File: config.mk
export PLATFORM = ihp-sg13g2
export DESIGN_NAME = timer_bank
export DESIGN_NICKNAME = d
export VERILOG_FILES = /design/src/rtl/timer_bank.sv
export SDC_FILE = /design/constraint.sdc
export NUM_CORES = 1
export LEC_CHECK = 0
export ABC_AREA = 1
export BUFFER_PORTS_ARGS = -buffer_cell sg13g2_buf_4
export CORE_MARGIN = 22
export CORE_UTILIZATION = 50
export DETAILED_ROUTE_END_ITERATION = 10
export GPL_TIMING_DRIVEN = 0
export PLACE_DENSITY = 0.79
export SETUP_SLACK_MARGIN = 0.2
export SYNTH_ARGS = -nofsm -noshare
export SYNTH_HDL_FRONTEND = slang
export SYNTH_SLANG_ARGS = --single-unit
File: constraint.sdc
create_clock -name clk -period 5.1 [get_ports clk]
set_input_delay 0.255 -clock clk [delete_from_list [all_inputs] [get_ports clk]]
set_output_delay 0.255 -clock clk [all_outputs]
set_load 0.03 [all_outputs]
File: src/rtl/timer_bank.sv
// Bank of N_CH independent down-counting timers behind a word-addressed register window.
// Each channel: CTRL / PRESET / COUNT / STATUS, one-shot or auto-reload, sticky W1C pending flag.
module timer_bank #(
    parameter int unsigned N_CH      = 2,
    parameter int unsigned CNT_W     = 32,
    parameter logic [31:0] BASE_ADDR = 32'h0000_7F00
) (
    input  logic            clk,
    input  logic            reset,
    input  logic [29:0]     addr,
    input  logic            we,
    input  logic [31:0]     wdata,
    output logic [31:0]     rdata,
    output logic            hit,
    output logic [N_CH-1:0] irq,
    output logic            irq_any
);

    typedef enum logic [1:0] {IDLE, LOAD, CNT, INT} state_t;

    localparam logic [29:0] BASE_W = BASE_ADDR[31:2];
    localparam logic [29:0] SPAN_W = 30'(4 * N_CH);

    logic [29:0]     off_w;
    logic [27:0]     sel_ch;
    logic [1:0]      sel_reg;
    logic            wr;
    logic [31:0]     ctrl_rd   [N_CH];
    logic [31:0]     preset_rd [N_CH];
    logic [31:0]     count_rd  [N_CH];
    logic [N_CH-1:0] pend;

    // The subtraction cannot wrap once addr >= BASE_W, so off_w bounds the window top.
    assign off_w   = addr - BASE_W;
    assign hit     = (addr >= BASE_W) && (off_w < SPAN_W);
    assign sel_ch  = off_w[29:2];
    assign sel_reg = off_w[1:0];
    assign wr      = we & hit;

    for (genvar i = 0; i < N_CH; i++) begin : g_ch
        state_t           state_q, state_d;
        logic             en_q, im_q, pend_q;
        logic [1:0]       mode_q;
        logic [CNT_W-1:0] preset_q, count_q;
        logic             do_load, do_dec, set_pend, clr_en;
        logic             sel;

        assign sel = wr && (sel_ch == 28'(i));

        always_comb begin
            state_d  = state_q;
            do_load  = 1'b0;
            do_dec   = 1'b0;
            set_pend = 1'b0;
            clr_en   = 1'b0;
            case (state_q)
                IDLE: if (en_q) state_d = LOAD;
                LOAD: begin
                    if (en_q) begin
                        do_load = 1'b1;
                        state_d = CNT;
                    end else begin
                        state_d = IDLE;
                    end
                end
                CNT: begin
                    if (!en_q) begin
                        state_d = IDLE;
                    end else if (count_q == '0) begin
                        set_pend = 1'b1;
                        state_d  = INT;
                    end else begin
                        do_dec = 1'b1;
                    end
                end
                INT: begin
                    if (mode_q == 2'b01) begin
                        state_d = LOAD;
                    end else begin
                        clr_en  = 1'b1;
                        state_d = IDLE;
                    end
                end
                default: state_d = IDLE;
            endcase
        end

        // CPU CTRL writes override the one-shot EN clear; a new PEND set overrides a W1C.
        always_ff @(posedge clk or negedge reset) begin
            if (!reset) begin
                state_q  <= IDLE;
                en_q     <= 1'b0;
                im_q     <= 1'b0;
                mode_q   <= '0;
                preset_q <= '0;
                count_q  <= '0;
                pend_q   <= 1'b0;
            end else begin
                state_q <= state_d;
                if (sel && sel_reg == 2'd0) begin
                    en_q   <= wdata[0];
                    mode_q <= wdata[2:1];
                    im_q   <= wdata[3];
                end else if (clr_en) begin
                    en_q <= 1'b0;
                end
                if (sel && sel_reg == 2'd1) preset_q <= wdata[CNT_W-1:0];
                if (do_load) begin
                    count_q <= preset_q;
                end else if (do_dec) begin
                    count_q <= count_q - CNT_W'(1);
                end
                if (set_pend) begin
                    pend_q <= 1'b1;
                end else if (sel && sel_reg == 2'd3 && wdata[0]) begin
                    pend_q <= 1'b0;
                end
            end
        end

        assign ctrl_rd[i]   = {28'd0, im_q, mode_q, en_q};
        assign preset_rd[i] = 32'(preset_q);
        assign count_rd[i]  = 32'(count_q);
        assign pend[i]      = pend_q;
        assign irq[i]       = pend_q & im_q;
    end

    always_comb begin
        rdata = '0;
        if (hit) begin
            for (int unsigned c = 0; c < N_CH; c++) begin
                if (sel_ch == 28'(c)) begin
                    case (sel_reg)
                        2'd0:    rdata = ctrl_rd[c];
                        2'd1:    rdata = preset_rd[c];
                        2'd2:    rdata = count_rd[c];
                        default: rdata = {31'd0, pend[c]};
                    endcase
                end
            end
        end
    end

    assign irq_any = |irq;

endmodule

After elaboration in Yosys (flattened, before gate mapping)
Cells that the tools add are included.

$add $sub $neg: 3. $lt $le $gt $ge: 2. Eq/ne operators: 16. Mux-type cells: 49. Bitwise gates (word level): 3. Reductions and logical operators: 26.

Operator list (count): 32-bit 2-to-1 mux (7); 32-bit case mux with 3 select lines (2); 32-bit logical NOT (2); 32-bit by 1-bit subtractor with 32-bit output, second input constant (2); 30-bit by 13-bit >= comparator with 1-bit output, second input constant (1); 30-bit by 4-bit less-than comparator with 1-bit output, second input constant (1); 1-bit 2-to-1 mux (30); 30-bit by 13-bit subtractor with 30-bit output, second input constant (1); 28-bit by 1-bit == test with 1-bit output, second input constant (1); 28-bit logical NOT (1); 2-bit 2-to-1 mux (8); 2-bit case mux with 4 select lines (2); 2-bit == test, second input constant (6); 2-bit nonzero test (6); 1-bit logical AND (11); 2-bit by 1-bit == test with 1-bit output, second input constant (5); 2-bit logical NOT (3); 3-bit inequality test, second input constant (2); 2-bit inequality test, second input constant (2); 2-bit AND reduction (2); 1-bit bitwise AND (3); 2-bit OR reduction (1).

Register bits after elaboration: 142.

Longest topological paths before layout
Depth in word-level cells: 9. Gate-level depth with buffers: 21.

Worst setup path after synthesis
OpenSTA, ideal clock, no wires.

Kind: reg2reg. From: register g_ch[1].count_q[0]. To: register g_ch[1].count_q[27]. Library setup time: 0.126 ns. Arrival time: 2.093 ns. Required time: 4.974 ns. Setup slack: 2.880 ns. Cell stages (with the launch flop): 18. Buffers on the path: 4. Period minus slack after synthesis: 2.220 ns. Path through: dfrbpq_1 -> nor2_2 -> nand4_1 -> nor3_2 -> nand4_1 -> nor3_2 -> nand4_1 -> buf_4 -> nor3_2 -> nand3_1 -> nor3_2 -> nand3_1 -> nand2_2 -> nand2_2 -> buf_4 -> buf_16 -> buf_16 -> o21ai_1.

Longest elaborated chain between the ends: 5. Elaborated cells on any way between the ends: 8. Those cells by class: add/sub: 1; mux: 5; reduce/logical: 2.

RTL lines: from (decl) (line 44) `logic [CNT_W-1:0] preset_q, count_q;`; from (signal assigned) (line 109) `count_q <= preset_q;`; from (signal assigned) (line 111) `count_q <= count_q - CNT_W'(1);`; branches (longest 5 deep; another with 32-bit by 1-bit subtractor with 32-bit output).

Parallel ways; which one is timed is not known. The select of a mux whose other input is x is not followed. A chain may end at the register's enable or synchronous reset.

Worst setup path after layout
From: register g_ch[1].count_q[0]. To: register g_ch[1].count_q[23].

The elaborated chain is that of the path after synthesis.

==> impl_metrics.py <==
metrics = {
    "logic_synthesis": {
        "postSynthCellCount": 1101,
        "synth_common_cells": "245 x nand2_1, 181 x o21ai_1, 142 x dfrbpq_1, 136 x inv_1, 75 x nor2_1",
        "ys_warn_count": 1,
        "avgSynthCellArea_sq_um": 13.6,
        "syn_nets": 1166,
        "synth.most_common_cell": "nand2_1",
        "synth_area_leaders": "dfrbpq_1 46%, nand2_1 12%, o21ai_1 11%",
        "synth_flop_cell": "dfrbpq_1",
        "mappedNetlistArea_sq_um": 15000,
        "yosysTopAreaCell": "dfrbpq_1",
        "synthDistinctLibCells": 31,
        "synth-seq-cells": 142,
        "synth_top_area_share_pct": 46.5,
        "synth_seq_area_share_pct": 46.5,
    },
    "placement": {
        "gp_congestion": 0.493,
        "pre_cts_slack_ns": 1.85,
        "dpl.cell_count": 1282,
        "dpl.hpwl_um": 31600,
        "port_buffers": 100,
    },
    "route": {
        "drt-initial-drc-count": 649,
        "vias": 8696,
        "drt-pass1-iter-count": 4,
        "ant_nets": 0,
        "totalWireLength_um": 39800,
        "routedWlPerCell_um": 29.6,
        "viasPerCell": 6.47,
        "drc": 0,
    },
    "grt": {
        "grt_pass1_wl_um": 59500,
        "grt_util_metal2_pct": 29.6,
        "grt_pass1_vias": 8293,
        "grt_max_degree": 17,
        "grtUsagemetal3_pct": 16.4,
        "globalRoute.busiestLayer": "Metal2",
        "grt_usage_pct": 11.2,
        "use_metal4_pct": 0.365,
        "grt_antenna_before_repair": 0,
        "overflow": 0,
    },
    "timing": {
        "slew_headroom_pct": 88.3,
        "worst_slack_ns": 1.76,
        "post-route-period-util_pct": 65.5,
        "rsz0062_at_grt": "false",
        "setup-tns-final_ns": 0,
        "maxSlewViolCount": 0,
        "hold_viol": 0,
        "period_needed_ns": 3.34,
        "drv_fanout": 1,
        "fin_hold_ws_ns": 0.0878,
        "timing.fmax_mhz": 299,
        "tightest_slew_ns": 0.294,
        "setup_viol": 0,
        "fin_worst_skew_ns": 0.00565,
    },
    "min_path": {
        "worstHoldPathType": "in2reg",
        "hold_start": "wdata[17]",
    },
    "power": {
        "leakage_nw": 807,
        "power_mw": 2.94,
        "p_per_area_nw_per_um2": 158,
        "vdd_drop_max_v": 0.00437,
    },
    "floorplan": {
        "rows": 45,
        "n_tap_cell": 0,
        "fp.dieW_um": 217,
        "initial_core_util_pct": 50.9,
        "dieArea_sq_um": 47100,
        "dieHeight_um": 217,
        "core_area_sq_um": 29400,
        "io_pins": 101,
    },
    "cts": {
        "cts_repair_resize_count": 0,
        "cts_hold_buf": 0,
        "cts_htree_levels": 5,
        "root_buffer": "buf_8",
        "clock_latency_ns": 0.37,
        "clkTransAtPathRegs_ns": 0.02,
        "clockBufferDepth": 3,
        "cts_tree": "built",
        "cts_made_buffers": 49,
        "clock_sinks": 142,
        "postCtsSetupBuffers": 0,
    },
    "setup_path": {
        "cp-startpoint": "g_ch[1].count_q[0]",
        "cpMostUsedCell": "nor3_2",
        "endpoint_kind": "flip-flop",
        "required_ns": 5.33,
        "crit_arrival_ns": 3.57,
        "cpLargestDelayFamily": "simple AND/OR/NAND/NOR gates",
        "crit_path_max_incr_delay_ns": 0.22,
        "cp_max_fo": 8,
        "worst-path-buf-inv": 6,
        "path_cells": "nor2_2, nand4_1, nor3_2, nand4_1, nor3_2, nand4_1, buf_4, nor3_2, nand3_1, nor3_2, nand3_1, nand2_2, nand2_2, buf_4, buf_16, buf_1, buf_16, buf_1, o21ai_1",
        "reg2reg_from": "g_ch[1].count_q[0]",
        "path_class": "reg2reg",
        "cp-start-kind": "flip-flop",
        "critPathSlowestCell": "nand4_1",
    },
    "run_status": {
        "violations": "max-fanout violations",
        "status": "complete, but fails checks",
    },
    "final_layout": {
        "finalNetCount": 1398,
        "fin_cells": 1345,
        "drive_gt1_share_pct": 13.5,
        "synthToLayoutAreaGrowth_pct": 24.2,
        "diodes": 0,
    },
    "job": {
        "cap_violations": 0,
    },
}
routing by layer:
metal   up-vias  share of wire (%)  wire [um]
Metal1     4229                  -          -
Metal4        7                8.9       3540
Metal3      495                 41      16400
Metal5        -              0.060         24
Metal2     3965                 50      19800
flip-flops by register name, indices dropped and copies added (netlist names):
signal and cells:
g_ch.im_q 2, g_ch.pend_q 2, g_ch.count_q 64, g_ch.preset_q 64, g_ch.en_q 2, g_ch.state_q 4
g_ch.mode_q 4
layout by cell type (no fill, tap or decap):
master,Yosys,layout
nor3_1,18,18
nand4_1,8,8
a22oi_1,67,67
buf_2,1,1
nand3_1,22,22
nor2b_1,10,10
inv_4,1,1
a221oi_1,4,4
inv_2,1,1
nor4_1,6,6
nor2_2,3,3
a21o_1,1,1
xor2_1,2,2
nor2_1,75,75
buf_16,2,18
nand2_1,245,245
a21oi_1,44,44
and2_1,7,7
buf_4,11,111
buf_8,1,34
inv_1,136,150
nand2_2,4,4
o21ai_1,181,181
or2_1,1,1
dfrbpq_1,142,142
buf_1,50,131
or3_1,1,1
nand3b_1,4,4
nand2b_1,34,34
xnor2_1,11,11
nor3_2,8,8
report_power, final:
group / internal (mW) / switching (mW)
combinational: 0.0317 / 0.0460
sequential: 1.51 / 0.000000000000755
clock: 0.937 / 0.419
logic make-up after synthesis:
logic type,after synthesis,synth area share [%]
simple gates,446,23.9
compound gates,297,19.0
buf+inv,203,9.38
flops,142,46.5
xor+xnor,13,1.26
per-stage QoR:
step	utilization [%]	cell area [sq um]
6_report	63.2	18600
2_1_floorplan	-	15000
3_3_place_gp	55.9	16400
5_1_grt	63.2	18600
4_1_cts	63.2	18600
3_5_place_dp	57.9	17000
worst paths after layout:
kind | end | slack (ns) | cells past startpoint
max reg2reg | g_ch[1].count_q[23] | 1.76 | 19
min | g_ch[0].preset_q[17] | 0.09 | 3
max | g_ch[1].count_q[23] | 1.76 | 19
min in group asynchronous | g_ch[0].count_q[5] | 0.56 | 3
max in group asynchronous | g_ch[0].preset_q[30] | 4.04 | 5
min reg2reg | g_ch[1].count_q[31] | 0.30 | 2
area by class of cell:
class | instances | area, sq um
multi-input combinational | 756 | 6610
inverter | 138 | 758
clock inverter | 14 | 76.2
clock buffer | 49 | 1500
buffer | 65 | 646
timing repair buffer | 181 | 2040
sequential | 142 | 6960
fill | 1507 | 10800
worst register-to-register path: stages, from the launching register on:
cell and delay, ns:
dfrbpq_1 0.21, nor2_2 0.11, nand4_1 0.22, nor3_2 0.18, nand4_1 0.22, nor3_2 0.19
nand4_1 0.14, buf_4 0.12, nor3_2 0.17, nand3_1 0.20, nor3_2 0.17, nand3_1 0.20
nand2_2 0.16, nand2_2 0.07, buf_4 0.10, buf_16 0.08, buf_1 0.20, buf_16 0.14
buf_1 0.18, o21ai_1 0.15
Power figures use the tool's default switching activity.
